Note: the PDK is modified. The flow below ran on IHP SG13G2 with a modified .lib file, in which the cells' delays, pin capacitances and power were randomly rescaled. The results are therefore not those of the original IHP SG13G2. The other PDK files (.lef, .gds, wire RC) are unchanged.

### src/rtl/seq_spi_host_if.sv
// -----------------------------------------------------------------------------
// seq_spi_host_if
//
// Command/response port of the sequencer SPI host. Groups the word handshake,
// the trigger request and the receive side into one bundle.
//
// Signals:
//   cmd_data    [31:0]  command word to transmit
//   cmd_valid           cmd_data is valid
//   cmd_ready           host can accept a word (transfer on valid && ready)
//   trigger_req         single-cycle request for one control_trigger pulse
//   busy                host is mid-frame or has a trigger pending
//   rx_data     [31:0]  word shifted in on miso during the last frame
//   rx_valid            one-cycle pulse, rx_data updated
//
// Modports:
//   master  the user of the SPI host (drives commands, observes results)
//   slave   the SPI host itself
// -----------------------------------------------------------------------------
interface seq_spi_host_if;
    logic [31:0] cmd_data;
    logic        cmd_valid;
    logic        cmd_ready;
    logic        trigger_req;
    logic        busy;
    logic [31:0] rx_data;
    logic        rx_valid;

    modport master (
        output cmd_data,
        output cmd_valid,
        output trigger_req,
        input  cmd_ready,
        input  busy,
        input  rx_data,
        input  rx_valid
    );

    modport slave (
        input  cmd_data,
        input  cmd_valid,
        input  trigger_req,
        output cmd_ready,
        output busy,
        output rx_data,
        output rx_valid
    );
endinterface

### src/rtl/seq_spi_host.sv
// -----------------------------------------------------------------------------
// seq_spi_host
//
// Host-side SPI master and strobe generator for the motor sequencer command
// port. Each accepted 32-bit word is shifted out MSB-first in SPI mode 0
// under ss_n, while miso is shifted in. After the frame ss_n is released,
// the received word is presented with a one-cycle rx_valid, and latch_data
// is pulsed so the sequencer commits the word. Independently, trigger
// requests are remembered and turned into a single control_trigger pulse on
// the next idle cycle, ahead of any waiting command.
//
// Parameters:
//   CLK_DIV       clock cycles per SCLK half-period (1..255)
//   LATCH_CYCLES  width of the latch_data pulse in clock cycles (1..15)
//
// Ports:
//   clock            system clock, rising edge
//   reset            synchronous active-high reset
//   cmd              command/response bundle (seq_spi_host_if.slave)
//   sclk             SPI clock, idle low
//   mosi             SPI data out, MSB first
//   ss_n             SPI select, active low
//   miso             SPI data in
//   latch_data       commit strobe to the sequencer
//   control_trigger  one-cycle trigger pulse to the sequencer
// -----------------------------------------------------------------------------
module seq_spi_host #(
    parameter int CLK_DIV      = 4,
    parameter int LATCH_CYCLES = 2
) (
    input  logic          clock,
    input  logic          reset,
    seq_spi_host_if.slave cmd,
    output logic          sclk,
    output logic          mosi,
    output logic          ss_n,
    input  logic          miso,
    output logic          latch_data,
    output logic          control_trigger
);

    typedef enum logic [2:0] {
        IDLE,
        SETUP,
        HIGH,
        LOW,
        DESELECT,
        LATCH
    } state_t;

    // Reload values for the shared state timer. Every timed state lasts
    // (reload + 1) cycles because the state advances when the timer is 0.
    localparam logic [7:0] DIV_RELOAD   = 8'(CLK_DIV - 1);
    localparam logic [7:0] LATCH_RELOAD = 8'(LATCH_CYCLES - 1);
    localparam logic [5:0] LAST_BIT     = 6'd32;

    state_t      state;
    state_t      state_next;
    logic [7:0]  half_cnt;
    logic [5:0]  bit_cnt;
    logic [31:0] tx_shift;
    logic [31:0] rx_shift;
    logic        trig_pending;
    logic        accept;
    logic        fire;
    logic        timer_done;
    logic        enter_high;
    logic        enter_low_shift;
    logic        enter_deselect;

    // State register.
    always_ff @(posedge clock) begin
        if (reset) begin
            state <= IDLE;
        end else begin
            state <= state_next;
        end
    end

    // Next-state and handshake decode. A pending trigger blocks cmd_ready in
    // IDLE so the trigger pulse always wins over a simultaneous command.
    always_comb begin
        state_next      = state;
        accept          = 1'b0;
        fire            = 1'b0;
        cmd.cmd_ready   = 1'b0;
        timer_done      = (half_cnt == 8'd0);

        case (state)
            IDLE: begin
                if (!reset) begin
                    if (trig_pending) begin
                        fire = 1'b1;
                    end else begin
                        cmd.cmd_ready = 1'b1;
                        if (cmd.cmd_valid) begin
                            accept     = 1'b1;
                            state_next = SETUP;
                        end
                    end
                end
            end
            SETUP: begin
                if (timer_done) begin
                    state_next = HIGH;
                end
            end
            HIGH: begin
                if (timer_done) begin
                    state_next = LOW;
                end
            end
            LOW: begin
                if (timer_done) begin
                    state_next = (bit_cnt == LAST_BIT) ? DESELECT : HIGH;
                end
            end
            DESELECT: begin
                if (timer_done) begin
                    state_next = LATCH;
                end
            end
            LATCH: begin
                if (timer_done) begin
                    state_next = IDLE;
                end
            end
            default: begin
                state_next = IDLE;
            end
        endcase

        control_trigger = fire;
        cmd.busy        = (state != IDLE) || trig_pending;

        // Transition strobes used by the datapath.
        enter_high      = (state != HIGH) && (state_next == HIGH);
        enter_low_shift = (state == HIGH) && (state_next == LOW) && (bit_cnt < LAST_BIT);
        enter_deselect  = (state == LOW) && (state_next == DESELECT);
    end

    // State timer: reloaded on every state change, otherwise counts down to 0
    // and holds there until the FSM moves on.
    always_ff @(posedge clock) begin
        if (reset) begin
            half_cnt <= 8'd0;
        end else if (state_next != state) begin
            half_cnt <= (state_next == LATCH) ? LATCH_RELOAD : DIV_RELOAD;
        end else if (half_cnt != 8'd0) begin
            half_cnt <= half_cnt - 8'd1;
        end
    end

    // Trigger pending flag. A new request has priority over the clear, so a
    // request landing in the same cycle as a pulse yields a second pulse.
    always_ff @(posedge clock) begin
        if (reset) begin
            trig_pending <= 1'b0;
        end else begin
            trig_pending <= cmd.trigger_req | (trig_pending & ~fire);
        end
    end

    // SPI pins are registered from the next state so they change exactly on
    // the state transition edge and never glitch.
    always_ff @(posedge clock) begin
        if (reset) begin
            sclk       <= 1'b0;
            ss_n       <= 1'b1;
            latch_data <= 1'b0;
        end else begin
            sclk       <= (state_next == HIGH);
            ss_n       <= !(state_next inside {SETUP, HIGH, LOW});
            latch_data <= (state_next == LATCH);
        end
    end

    // Transmit path. The MSB is presented together with ss_n falling; later
    // bits are presented as SCLK falls, so mosi is settled a full half-period
    // before each rising edge. After the last bit nothing is shifted.
    always_ff @(posedge clock) begin
        if (reset) begin
            tx_shift <= 32'd0;
            mosi     <= 1'b0;
        end else if (accept) begin
            tx_shift <= cmd.cmd_data;
            mosi     <= cmd.cmd_data[31];
        end else if (enter_low_shift) begin
            tx_shift <= tx_shift << 1;
            mosi     <= tx_shift[30];
        end else if (enter_deselect) begin
            mosi     <= 1'b0;
        end
    end

    // Bit counter counts rising SCLK edges of the current frame (0..32).
    always_ff @(posedge clock) begin
        if (reset) begin
            bit_cnt <= 6'd0;
        end else if (accept) begin
            bit_cnt <= 6'd0;
        end else if (enter_high) begin
            bit_cnt <= bit_cnt + 6'd1;
        end
    end

    // Receive path: miso is sampled on the same edge that raises SCLK. The
    // assembled word is published as ss_n rises; an aborted frame never
    // reaches that point, so its partial word is dropped.
    always_ff @(posedge clock) begin
        if (reset) begin
            rx_shift     <= 32'd0;
            cmd.rx_data  <= 32'd0;
            cmd.rx_valid <= 1'b0;
        end else begin
            cmd.rx_valid <= 1'b0;
            if (enter_high) begin
                rx_shift <= {rx_shift[30:0], miso};
            end
            if (enter_deselect) begin
                cmd.rx_data  <= rx_shift;
                cmd.rx_valid <= 1'b1;
            end
        end
    end

endmodule

### src/flat_wrapper.sv
// flat-port wrapper written by rule: the top's interface ports become plain ports
module seq_spi_host_flat 
#(
    parameter int CLK_DIV      = 4,
    parameter int LATCH_CYCLES = 2
)
  (clock, reset, sclk, mosi, ss_n, miso, latch_data, control_trigger, cmd_cmd_data, cmd_cmd_valid, cmd_trigger_req, cmd_cmd_ready, cmd_busy, cmd_rx_data, cmd_rx_valid);
  seq_spi_host_if cmd_i ();
  input  logic clock;
  input  logic reset;
  output logic sclk;
  output logic mosi;
  output logic ss_n;
  input  logic miso;
  output logic latch_data;
  output logic control_trigger;
  input wire logic [$bits(cmd_i.cmd_data)-1:0] cmd_cmd_data;
  input wire logic [$bits(cmd_i.cmd_valid)-1:0] cmd_cmd_valid;
  input wire logic [$bits(cmd_i.trigger_req)-1:0] cmd_trigger_req;
  output wire logic [$bits(cmd_i.cmd_ready)-1:0] cmd_cmd_ready;
  output wire logic [$bits(cmd_i.busy)-1:0] cmd_busy;
  output wire logic [$bits(cmd_i.rx_data)-1:0] cmd_rx_data;
  output wire logic [$bits(cmd_i.rx_valid)-1:0] cmd_rx_valid;
  assign cmd_i.cmd_data = cmd_cmd_data;
  assign cmd_i.cmd_valid = cmd_cmd_valid;
  assign cmd_i.trigger_req = cmd_trigger_req;
  assign cmd_cmd_ready = cmd_i.cmd_ready;
  assign cmd_busy = cmd_i.busy;
  assign cmd_rx_data = cmd_i.rx_data;
  assign cmd_rx_valid = cmd_i.rx_valid;
  seq_spi_host #(.CLK_DIV(CLK_DIV), .LATCH_CYCLES(LATCH_CYCLES)) u_core (.clock(clock), .reset(reset), .cmd(cmd_i), .sclk(sclk), .mosi(mosi), .ss_n(ss_n), .miso(miso), .latch_data(latch_data), .control_trigger(control_trigger));
endmodule
### config.mk
export PLATFORM = ihp-sg13g2
export DESIGN_NAME = seq_spi_host_flat
export DESIGN_NICKNAME = d
export VERILOG_FILES = /design/src/rtl/seq_spi_host_if.sv /design/src/rtl/seq_spi_host.sv /design/src/flat_wrapper.sv
export SDC_FILE = /design/constraint.sdc
export NUM_CORES = 1
export LEC_CHECK = 0
export ABC_AREA = 1
export BUFFER_PORTS_ARGS = -buffer_cell sg13g2_buf_2
export CORE_MARGIN = 25
export CORE_UTILIZATION = 50
export DETAILED_ROUTE_END_ITERATION = 16
export LIB_FILES = /design/modified/sg13g2_stdcell_typ_1p20V_25C.lib
export PLACE_DENSITY_LB_ADDON = 0.2
export RECOVER_POWER = 100
export SLEW_MARGIN = 20
export SYNTH_ARGS = -nofsm -noshare
export SYNTH_HDL_FRONTEND = slang
export SYNTH_SLANG_ARGS = --single-unit
### constraint.sdc
create_clock -name clock -period 1.95 [get_ports clock]
set_input_delay 0.39 -clock clock [delete_from_list [all_inputs] [get_ports clock]]
set_output_delay 0.39 -clock clock [all_outputs]
set_load 0.005 [all_outputs]
### ihp-sg13g2_excerpts/config.mk
# Excerpt of ihp-sg13g2/config.mk
# A value set with ?= is a default, which the design's own settings replace.
export DONT_USE_CELLS += \
sg13g2_lgcp_1 \
sg13g2_sighold \
sg13g2_slgcp_1 \
sg13g2_dfrbp_2
export CORE_MARGIN ?= 17.5
export PLACE_DENSITY ?= 0.65
export MIN_ROUTING_LAYER    ?= Metal2
export MAX_ROUTING_LAYER    ?= Metal5
### ihp-sg13g2_excerpts/tech.lef
# Excerpt of ihp-sg13g2/lef/sg13g2_tech.lef
LAYER Metal2
  TYPE ROUTING ;
  DIRECTION VERTICAL ;
  PITCH 0.48 ;
  WIDTH 0.20 ;
END Metal2
LAYER Metal3
  TYPE ROUTING ;
  DIRECTION HORIZONTAL ;
  PITCH 0.42 ;
  WIDTH 0.20 ;
END Metal3
LAYER Metal4
  TYPE ROUTING ;
  DIRECTION VERTICAL ;
  PITCH 0.48 ;
  WIDTH 0.20 ;
END Metal4
LAYER Metal5
  TYPE ROUTING ;
  DIRECTION HORIZONTAL ;
  PITCH 0.42 ;
  WIDTH 0.20 ;
END Metal5
# Excerpt of ihp-sg13g2/lef/sg13g2_stdcell.lef
SITE CoreSite
  CLASS CORE ;
  SIZE 0.48 BY 3.78 ;
END CoreSite
### ihp-sg13g2_excerpts/setRC.tcl
# Excerpt of ihp-sg13g2/setRC.tcl
# kohm/um and pF/um, for estimates until the routed wires are extracted.
set_layer_rc -layer Metal2 -resistance 2.53519E-03 -capacitance 1.69121E-04
set_layer_rc -layer Metal3 -resistance 1.54329E-03 -capacitance 1.82832E-04
set_layer_rc -layer Metal4 -resistance 6.31424E-04 -capacitance 1.66454E-04
set_layer_rc -layer Metal5 -resistance 6.84051E-04 -capacitance 8.57431E-05
set_wire_rc -signal -resistance 2.07259E-03 -capacitance 1.73072E-04
set_wire_rc -clock -resistance 2.48603E-03 -capacitance 1.44812E-04
### ihp-sg13g2_excerpts/modified/cells.lib
/* modified .lib: these are not the original PDK's values */
/* An excerpt, not the whole library; the values are the modified ones that the flow read. Cells:
   for some kinds of gate, the type with the most instances after synthesis. It also covers part of
   the worst setup path after layout. Delay tables are given for some arcs of that path, cut to the
   rows and columns near its slews and loads. Of an arc's conditions, only those that set its delay
   on the path are kept. Further tables are examples, with their first few index points only.
   Everything else is left out. */
/* /design/modified/sg13g2_stdcell_typ_1p20V_25C.lib (modified) */
library (sg13g2_stdcell_typ_1p20V_25C) {
  delay_model : table_lookup;
  capacitive_load_unit (1,pf);
  leakage_power_unit : "1pW";
  time_unit : "1ns";
  voltage_unit : "1V";
  input_threshold_pct_fall : 50;
  input_threshold_pct_rise : 50;
  nom_voltage : 1.2;
  output_threshold_pct_fall : 50;
  output_threshold_pct_rise : 50;
  slew_lower_threshold_pct_fall : 20;
  slew_lower_threshold_pct_rise : 20;
  slew_upper_threshold_pct_fall : 80;
  slew_upper_threshold_pct_rise : 80;
  power_lut_template (POWER_7x7ds1) {
    variable_1 : input_transition_time;
    variable_2 : total_output_net_capacitance;
  }
  lu_table_template (TIMING_DELAY_7x7ds1) {
    variable_1 : input_net_transition;
    variable_2 : total_output_net_capacitance;
  }
  power_lut_template (passive_POWER_7x1ds1) {
    variable_1 : input_transition_time;
  }
  cell (sg13g2_a21oi_1) {
    area : 9.072;
    cell_leakage_power : 61.8176;
    pin (Y) {
      direction : "output";
      function : "!((A1*A2)+B1)";
      max_capacitance : 0.3;
      timing () {
        related_pin : "A1";
        timing_sense : negative_unate;
        timing_type : combinational;
        cell_rise (TIMING_DELAY_7x7ds1) {
          index_1 ("0.0186, 0.0966, 0.174, 0.3294");
          index_2 ("0.001, 0.0234");
          values ( \
            "0.0286152, 0.109009", \
            "0.0443152, 0.128809", \
            "0.0529093, 0.145456", \
            "0.063587, 0.174813" \
          );
        }
      }
      internal_power () {
        related_pin : "B1";
        rise_power (POWER_7x7ds1) {
          index_1 ("0.0186, 0.0966, 0.174");
          index_2 ("0.001, 0.0234, 0.039");
          values ( \
            "0.00158744, 0.00190417, 0.00187495", \
            "0.00154536, 0.00172801, 0.00176201", \
            "0.00165437, 0.00167382, 0.00171594" \
          );
        }
      }
    }
    pin (A1) {
      direction : "input";
      capacitance : 0.00289336;
    }
    pin (A2) {
      direction : "input";
      capacitance : 0.00292751;
    }
    pin (B1) {
      direction : "input";
      capacitance : 0.00276316;
    }
  }
  cell (sg13g2_buf_1) {
    area : 7.2576;
    pin (X) {
      direction : "output";
      function : "A";
      max_capacitance : 0.3;
      timing () {
        related_pin : "A";
        timing_sense : positive_unate;
        timing_type : combinational;
        cell_fall (TIMING_DELAY_7x7ds1) {
          index_1 ("0.0186, 0.0966, 0.174, 0.3294, 0.6408");
          index_2 ("0.0234, 0.039, 0.0648");
          values ( \
            "0.0690502, 0.0913754, 0.128108", \
            "0.090967, 0.113334, 0.150096", \
            "0.104617, 0.127054, 0.163914", \
            "0.124537, 0.146913, 0.183814", \
            "0.151854, 0.174253, 0.211066" \
          );
        }
      }
    }
    pin (A) {
      direction : "input";
      capacitance : 0.00264817;
    }
  }
  cell (sg13g2_buf_2) {
    area : 9.072;
    cell_leakage_power : 116.189;
    pin (X) {
      direction : "output";
      function : "A";
      max_capacitance : 0.6;
    }
    pin (A) {
      direction : "input";
      capacitance : 0.00306453;
    }
  }
  cell (sg13g2_dfrbpq_1) {
    area : 48.9888;
    cell_leakage_power : 357.361;
    pin (Q) {
      direction : "output";
      function : "IQ";
      max_capacitance : 0.3;
      timing () {
        related_pin : "CLK";
        timing_sense : non_unate;
        timing_type : rising_edge;
        cell_fall (TIMING_DELAY_7x7ds1) {
          index_1 ("0.0186, 0.0966");
          index_2 ("0.001, 0.0234");
          values ( \
            "0.129599, 0.175659", \
            "0.161191, 0.207357" \
          );
        }
      }
    }
    pin (CLK) {
      direction : "input";
      capacitance : 0.00221574;
      internal_power () {
        rise_power (passive_POWER_7x1ds1) {
          index_1 ("0.0186, 0.0966, 0.174");
          values ( \
            "0.00839557, 0.00810198, 0.00812204" \
          );
        }
      }
    }
    pin (D) {
      direction : "input";
      capacitance : 0.0011357;
    }
    pin (RESET_B) {
      direction : "input";
      capacitance : 0.00406933;
    }
    ff (IQ,IQN) {
      clear : "RESET_B'";
      clocked_on : "CLK";
      next_state : "D";
    }
  }
  cell (sg13g2_inv_1) {
    area : 5.4432;
    cell_leakage_power : 30.2415;
    pin (Y) {
      direction : "output";
      function : "!(A)";
      max_capacitance : 0.3;
      timing () {
        related_pin : "A";
        timing_sense : negative_unate;
        timing_type : combinational;
        cell_rise (TIMING_DELAY_7x7ds1) {
          index_1 ("0.0186, 0.0966");
          index_2 ("0.001, 0.0234");
          values ( \
            "0.0150122, 0.0619747", \
            "0.0290784, 0.0929867" \
          );
        }
      }
    }
    pin (A) {
      direction : "input";
      capacitance : 0.00301082;
    }
  }
  cell (sg13g2_nand2_1) {
    area : 7.2576;
    cell_leakage_power : 69.0588;
    pin (Y) {
      direction : "output";
      function : "!(A*B)";
      max_capacitance : 0.3;
    }
    pin (A) {
      direction : "input";
      capacitance : 0.0024819;
    }
    pin (B) {
      direction : "input";
      capacitance : 0.00256118;
    }
  }
  cell (sg13g2_nand3_1) {
    area : 9.072;
    pin (Y) {
      direction : "output";
      function : "!(A*B*C)";
      max_capacitance : 0.3;
      timing () {
        related_pin : "A";
        timing_sense : negative_unate;
        timing_type : combinational;
        cell_fall (TIMING_DELAY_7x7ds1) {
          index_1 ("0.0966, 0.174");
          index_2 ("0.001, 0.0234, 0.039, 0.0648, 0.108");
          values ( \
            "0.0513712, 0.16064, 0.229899, 0.343839, 0.534321", \
            "0.0633686, 0.186723, 0.257353, 0.371506, 0.562043" \
          );
        }
      }
    }
    pin (A) {
      direction : "input";
      capacitance : 0.0024766;
    }
    pin (B) {
      direction : "input";
      capacitance : 0.00258816;
    }
    pin (C) {
      direction : "input";
      capacitance : 0.00256209;
    }
  }
  cell (sg13g2_nor2_1) {
    area : 7.2576;
    cell_leakage_power : 40.6325;
    pin (Y) {
      direction : "output";
      function : "!(A+B)";
      max_capacitance : 0.3;
    }
    pin (A) {
      direction : "input";
      capacitance : 0.0035576;
    }
    pin (B) {
      direction : "input";
      capacitance : 0.0034153;
    }
  }
  cell (sg13g2_nor2b_1) {
    area : 9.072;
    pin (Y) {
      direction : "output";
      function : "!(A+!B_N)";
      max_capacitance : 0.3;
      timing () {
        related_pin : "A";
        timing_sense : negative_unate;
        timing_type : combinational;
        cell_rise (TIMING_DELAY_7x7ds1) {
          index_1 ("0.0186, 0.0966");
          index_2 ("0.001, 0.0234");
          values ( \
            "0.0271979, 0.129428", \
            "0.0448557, 0.156587" \
          );
        }
      }
    }
    pin (A) {
      direction : "input";
      capacitance : 0.00342047;
    }
    pin (B_N) {
      direction : "input";
      capacitance : 0.00265114;
    }
  }
  cell (sg13g2_o21ai_1) {
    area : 9.072;
    cell_leakage_power : 59.5208;
    pin (Y) {
      direction : "output";
      function : "!((A1+A2)*B1)";
      max_capacitance : 0.3;
      timing () {
        related_pin : "B1";
        timing_sense : negative_unate;
        timing_type : combinational;
        when : "(!A1 * A2)";
        cell_fall (TIMING_DELAY_7x7ds1) {
          index_1 ("0.0186, 0.0966, 0.174");
          index_2 ("0.001, 0.0234, 0.039");
          values ( \
            "0.0189301, 0.077761, 0.117605", \
            "0.0318176, 0.102241, 0.142684", \
            "0.038661, 0.123168, 0.166355" \
          );
        }
      }
      internal_power () {
        related_pin : "B1";
        rise_power (POWER_7x7ds1) {
          index_1 ("0.0186, 0.0966, 0.174");
          index_2 ("0.001, 0.0234, 0.039");
          values ( \
            "0.0012946, 0.00168719, 0.00168136", \
            "0.00117737, 0.00150676, 0.00153655", \
            "0.00129071, 0.00139619, 0.00150042" \
          );
        }
      }
    }
    pin (A1) {
      direction : "input";
      capacitance : 0.00350641;
    }
    pin (A2) {
      direction : "input";
      capacitance : 0.00347422;
    }
    pin (B1) {
      direction : "input";
      capacitance : 0.00333802;
    }
  }
  cell (sg13g2_or2_1) {
    area : 9.072;
    cell_leakage_power : 78.1286;
    pin (X) {
      direction : "output";
      function : "(A+B)";
      max_capacitance : 0.3;
      timing () {
        related_pin : "A";
        timing_sense : positive_unate;
        timing_type : combinational;
        cell_rise (TIMING_DELAY_7x7ds1) {
          index_1 ("0.0186, 0.0966, 0.174");
          index_2 ("0.001, 0.0234");
          values ( \
            "0.0343837, 0.074628", \
            "0.0570535, 0.0976171", \
            "0.0716732, 0.112767" \
          );
        }
      }
    }
    pin (A) {
      direction : "input";
      capacitance : 0.00283906;
    }
    pin (B) {
      direction : "input";
      capacitance : 0.00264169;
    }
  }
  cell (sg13g2_tiehi) {
    area : 7.2576;
    cell_leakage_power : 30.775;
    pin (L_HI) {
      direction : "output";
      function : "1";
    }
  }
  cell (sg13g2_xnor2_1) {
    area : 14.5152;
    cell_leakage_power : 95.4358;
    pin (Y) {
      direction : "output";
      function : "!(A^B)";
      max_capacitance : 0.3;
      timing () {
        related_pin : "A";
        timing_sense : non_unate;
        timing_type : combinational;
        cell_rise (TIMING_DELAY_7x7ds1) {
          index_1 ("0.0186, 0.0966, 0.174");
          index_2 ("0.001, 0.0234");
          values ( \
            "0.0320937, 0.109985", \
            "0.0483433, 0.128964", \
            "0.0584378, 0.145357" \
          );
        }
      }
    }
    pin (A) {
      direction : "input";
      capacitance : 0.0059591;
    }
    pin (B) {
      direction : "input";
      capacitance : 0.00539361;
    }
  }
}
# results with the modified .lib
[The excerpt's cells in the synthesized netlist]
Instances and area
  o21ai_1: number 128, area 1161.2 um^2
  dfrbpq_1: number 118, area 5780.7 um^2
  inv_1: number 114, area 620.5 um^2
  a21oi_1: number 85, area 771.1 um^2
  nand2_1: number 55, area 399.2 um^2
  nor2_1: number 19, area 137.9 um^2
  buf_2: number 15, area 136.1 um^2
  buf_1: number 15, area 108.9 um^2
  nand3_1: number 13, area 117.9 um^2
  xnor2_1: number 8, area 116.1 um^2
  nor2b_1: number 7, area 63.5 um^2
  or2_1: number 1, area 9.1 um^2
  tiehi: number 1, area 7.3 um^2
  types not in the excerpt (12): number 58, area 863.6 um^2
  all cells: number 637, area 10293.0 um^2

[Slew, load and delay along the final worst setup path]
With extracted wires. A load is pins plus wire; the timer also models wire resistance, so a delay can differ from the table's value at that load.
Start of the path
  path kind: register to register
  launch clock arrival: 0.2287 ns
Arcs
  dfrbpq_1: arc CLK -> Q, edges rise -> fall, wire delay to the input 0.0000 ns, input slew 0.0132 ns, load capacitance 0.0156 pF, arc delay 0.1574 ns, output arrival 0.3861 ns
  nor2_1: arc A -> Y, edges fall -> rise, wire delay to the input 0.0001 ns, input slew 0.0470 ns, load capacitance 0.0034 pF, arc delay 0.0497 ns, output arrival 0.4359 ns
  nand2_1: arc B -> Y, edges rise -> fall, wire delay to the input 0.0000 ns, input slew 0.0372 ns, load capacitance 0.0050 pF, arc delay 0.0430 ns, output arrival 0.4789 ns
  nor2b_1: arc A -> Y, edges fall -> rise, wire delay to the input 0.0000 ns, input slew 0.0315 ns, load capacitance 0.0217 pF, arc delay 0.1258 ns, output arrival 0.6048 ns
  nand3_1: arc A -> Y, edges rise -> fall, wire delay to the input 0.0001 ns, input slew 0.1480 ns, load capacitance 0.0422 pF, arc delay 0.2618 ns, output arrival 0.8667 ns
  a21oi_1: arc A1 -> Y, edges fall -> rise, wire delay to the input 0.0009 ns, input slew 0.2683 ns, load capacitance 0.0085 pF, arc delay 0.0942 ns, output arrival 0.9618 ns
  nand2_1: arc A -> Y, edges rise -> fall, wire delay to the input 0.0001 ns, input slew 0.0678 ns, load capacitance 0.0117 pF, arc delay 0.0704 ns, output arrival 1.0322 ns
  nor2b_1: arc A -> Y, edges fall -> rise, wire delay to the input 0.0001 ns, input slew 0.0612 ns, load capacitance 0.0141 pF, arc delay 0.0996 ns, output arrival 1.1319 ns
  nand3_1: arc A -> Y, edges rise -> fall, wire delay to the input 0.0001 ns, input slew 0.1038 ns, load capacitance 0.0337 pF, arc delay 0.2084 ns, output arrival 1.3404 ns
  buf_1: arc A -> X, edges fall -> fall, wire delay to the input 0.0004 ns, input slew 0.2164 ns, load capacitance 0.0452 pF, arc delay 0.1408 ns, output arrival 1.4816 ns
  buf_1: arc A -> X, edges fall -> fall, wire delay to the input 0.0007 ns, input slew 0.0933 ns, load capacitance 0.0332 pF, arc delay 0.1040 ns, output arrival 1.5864 ns
  a21oi_1: arc A1 -> Y, edges fall -> rise, wire delay to the input 0.0003 ns, input slew 0.0696 ns, load capacitance 0.0079 pF, arc delay 0.0644 ns, output arrival 1.6511 ns
  o21ai_1: arc B1 -> Y, edges rise -> fall, wire delay to the input 0.0001 ns, input slew 0.0594 ns, load capacitance 0.0059 pF, arc delay 0.0398 ns, output arrival 1.6910 ns
  inv_1: arc A -> Y, edges fall -> rise, wire delay to the input 0.0001 ns, input slew 0.0338 ns, load capacitance 0.0020 pF, arc delay 0.0199 ns, output arrival 1.7109 ns
End of the path
  data arrival time: 1.7110 ns
  data required time: 2.0850 ns
  setup slack: 0.3740 ns

# results with the modified .lib
==> summary.md <==
| Metric | Value |
|---|---|
| Status | finished, violations left |
| Failing checks | max-fanout violations |
| Setup TNS | 0 ps |
| Pre-CTS setup slack | 527 ps |
| Post-CTS sizing | 0 |
| Power per cell area | 662 nW/um^2 |
| Critical Path, Cell by Cell | nor2_1, nand2_1, nor2b_1, nand3_1, a21oi_1, nand2_1, nor2b_1, nand3_1, buf_1, buf_1, a21oi_1, o21ai_1, inv_1 |
| First-iteration detailed-routing DRC count | 218 |
| Final critical-path required period | 1580 ps |
| GRT Resource Usage Total | 6.83% |
| Endpoints failing hold | 0 |
| Vias per cell | 5.20 |
| Starting density of the core | 51.5% |
| CP top delay family | simple AND/OR/NAND/NOR gates |
| Synthesized area per cell | 16.2 sq um |
| Data required, critical path | 2080 ps |
| Die area | 37,400 sq um |
| Sequential area share after synthesis | 56.2% |
| R2R setup slack | 370 ps |
| # DRC | 0 |
| WP depth | 13 |
| H-tree depth | 5 |
| CP max FO | 8 |
| Final worst-path cycle share | 80.8% |
| FMAX | 635 MHz |
| CTS Root Cell | buf_8 |
| DR WL Metal3 | 8.05 mm |
| TAP cells | 0 |
| IO Pins | 77 |
| Worst Tran Pin Value | 279 ps |
| Fillers | 1,022 |
| Min setup slack post-route | 374 ps |
| Die Wd | 193 um |
| Overall routed net length | 18.4 mm |
| Placed wire-length estimate | 14.0 mm |
| CP endpoint kind | flip-flop |
| CTS Buf Count | 49 |
| # diodes | 0 |
| Final setup viols | 0 |
| Post-Route Skew | 4.24 ps |
| Synth Cell Area | 10,300 sq um |
| Clock Sinks | 118 |
| #FFs+latches synth | 118 |
| Number of global-route vias before repair | 4,907 |
| Metal2 wire length | 10.1 mm |
| Chip Height | 193 um |
| Drt first pass iters | 4 |
| Post-CTS Setup Repair Bufs | 0 |
| Via count | 4,738 |
| Hold buffers post-CTS | 0 |
| Nets@finish | 940 |
| Worst VDD drop | 7200 uV |
| Post-DRT Antenna Nets | 0 |
| DR WL Metal4 | 318 um |
| RSZ-0062 raised after global routing | no |
| FF-to-FF path depth | 13 |
| CP endpoint | u_core.rx_shift[6] |
| Slowest cell on crit path | nand3_1 |
| First-pass GRT wire length | 29.8 mm |
| Reg2reg end | u_core.rx_shift[6] |
| Critical path buffers and inverters | 3 |
| Leak | 284 nW |
| Clock transition at the registers of the reported paths | 10 ps |
| Reg-to-Reg Start | u_core.half_cnt[4] |
| TritonCTS clock tree | done |
| Gr ovfl total | 0 |
| Syn Inst Count | 637 |
| Area Overhead vs Synth | 28.4% |
| Fraction of layout cells with a size suffix above 1 | 11.7% |
| Worst skew pair latency | 230 ps |
| Number of warnings issued by yosys | 1 |
| Initial antenna violation count | 0 |
| CP Data Arrival Time | 1710 ps |
| Largest net degree at the start of global routing | 17 |
| Setup crit start | u_core.half_cnt[4] |
| Max-fanout violation count | 1 |
| Routed WL per cell | 20.2 um |
| Type of the worst setup path | flip-flop to flip-flop |
| Routability cong. | 0.512 |
| Crit path launch type | flip-flop |
| Relative slew margins | 88.9% |
| MaxCap Viol Count | 0 |
| CP max stage delay | 260 ps |
| Slew Viols, Final | 0 |
| Core ar. | 20,000 sq um |
| Row cnt | 37 |
| Overall power | 8.75 mW |
| # port buffers | 76 |
| Worst hold path class | flip-flop to flip-flop |
| Clk buf depth | 3 |
| Netlist cell types | 25 |
==> per-layer routing <==
layer / track usage, % / share of wire (%) / vias up
Metal5: 0 / 0.022 / -
Metal2: 17.4 / 55 / 2075
Metal3: 10.7 / 44 / 76
Metal4: 0 / 1.7 / 2
Metal1: - / - / 2585
==> cells in the final DEF (no fill, tap or decap), drive strengths merged <==
cell type,instances
nand2b,2
buf,199
nor2b,11
xnor2,8
nand3,13
tiehi,118
nor2,20
inv,116
nor3,3
o21ai,128
a22oi,2
a21oi,113
or2,1
dfrbpq,118
nand2,57
nand4,2
==> sequential cells by signal, summed over array words and instances, names as in the netlist <==
| signal | flops |
|---|---|
| u_core.rx_shift | 32 |
| u_core.ss_n | 1 |
| u_core.cmd.rx_valid | 1 |
| u_core.bit_cnt | 6 |
| u_core.cmd.rx_data | 32 |
| u_core.trig_pending | 1 |
| u_core.mosi | 1 |
| u_core.latch_data | 1 |
| u_core.tx_shift | 31 |
| u_core.sclk | 1 |
| u_core.half_cnt | 8 |
| u_core.state | 3 |
==> worst min path at each step <==
stage,start,to,slack (ps),cells after the start
finish,u_core.tx_shift[19],u_core.tx_shift[19],220,2
global route,u_core.tx_shift[27],u_core.tx_shift[27],230,2
CTS,u_core.tx_shift[12],u_core.tx_shift[12],220,2
detailed placement,u_core.tx_shift[27],u_core.tx_shift[27],220,2
global placement,u_core.tx_shift[2],u_core.tx_shift[2],210,2
floorplan,u_core.tx_shift[30],u_core.tx_shift[30],200,2
==> area by class of cell <==
cell class                      count  area, sq um  area share [%]
Inverter                          116          637            4.82
Multi-Input combinational cell    360         3290            24.9
Sequential cell                   118         5780            43.7
Tie cell                          118          856            6.48
Clock buffer                       59         1580            11.9
Timing Repair Buffer              140         1080            8.18
==> cell usage after synthesis (all sizes together) <==
cell	n	area (sq um)
dfrbpq	118	5780
xnor2	8	116
nor2b	11	114
nor3	3	27.2
tiehi	1	7.26
or2	1	9.07
nor2	20	149
nand4	2	21.8
nand2	57	421
nand3	13	118
inv	116	639
buf	42	512
o21ai	128	1160
a22oi	2	21.7
a21oi	113	1180
nand2b	2	18.1
==> where the power goes <==
part           internal [mW]  switching [mW]  total [mW]
Combinational          0.469           0.915        1.38
Clock                   3.19           0.962        4.16
Sequential              3.05           0.153        3.21
Total                   6.71            2.03        8.75
==> through the flow <==
step	util, %	cells	area (sq um)	hold WS (ps)
after floorplan	-	754	11100	205
after global placement	58.9	852	11800	213
after detailed placement	58.9	852	11800	217
after CTS	66.8	911	13400	220
after global routing	66.1	911	13200	226
final	66.1	911	13200	219
==> cells by family (layout without fill, tap and decap cells) <==
kind of cell,after synthesis,after routing,share of synthesized area (%)
AOI/OAI and AO/OA,243,243,22.9
buffers and inverters,158,315,11.2
DFF,118,118,56.2
and+or+nand+nor,109,109,8.53
xor gates and xnor gates,8,8,1.13
other,1,118,0.0705
==> worst reg2reg max path, stage delays in order (launching register included) <==
cell and delay [ps]:
dfrbpq_1 160, nor2_1 50, nand2_1 40, nor2b_1 130
nand3_1 260, a21oi_1 100, nand2_1 70, nor2b_1 100
nand3_1 210, buf_1 140, buf_1 100, a21oi_1 60
o21ai_1 40, inv_1 20
No activity file was read; power rests on OpenSTA's default activity.
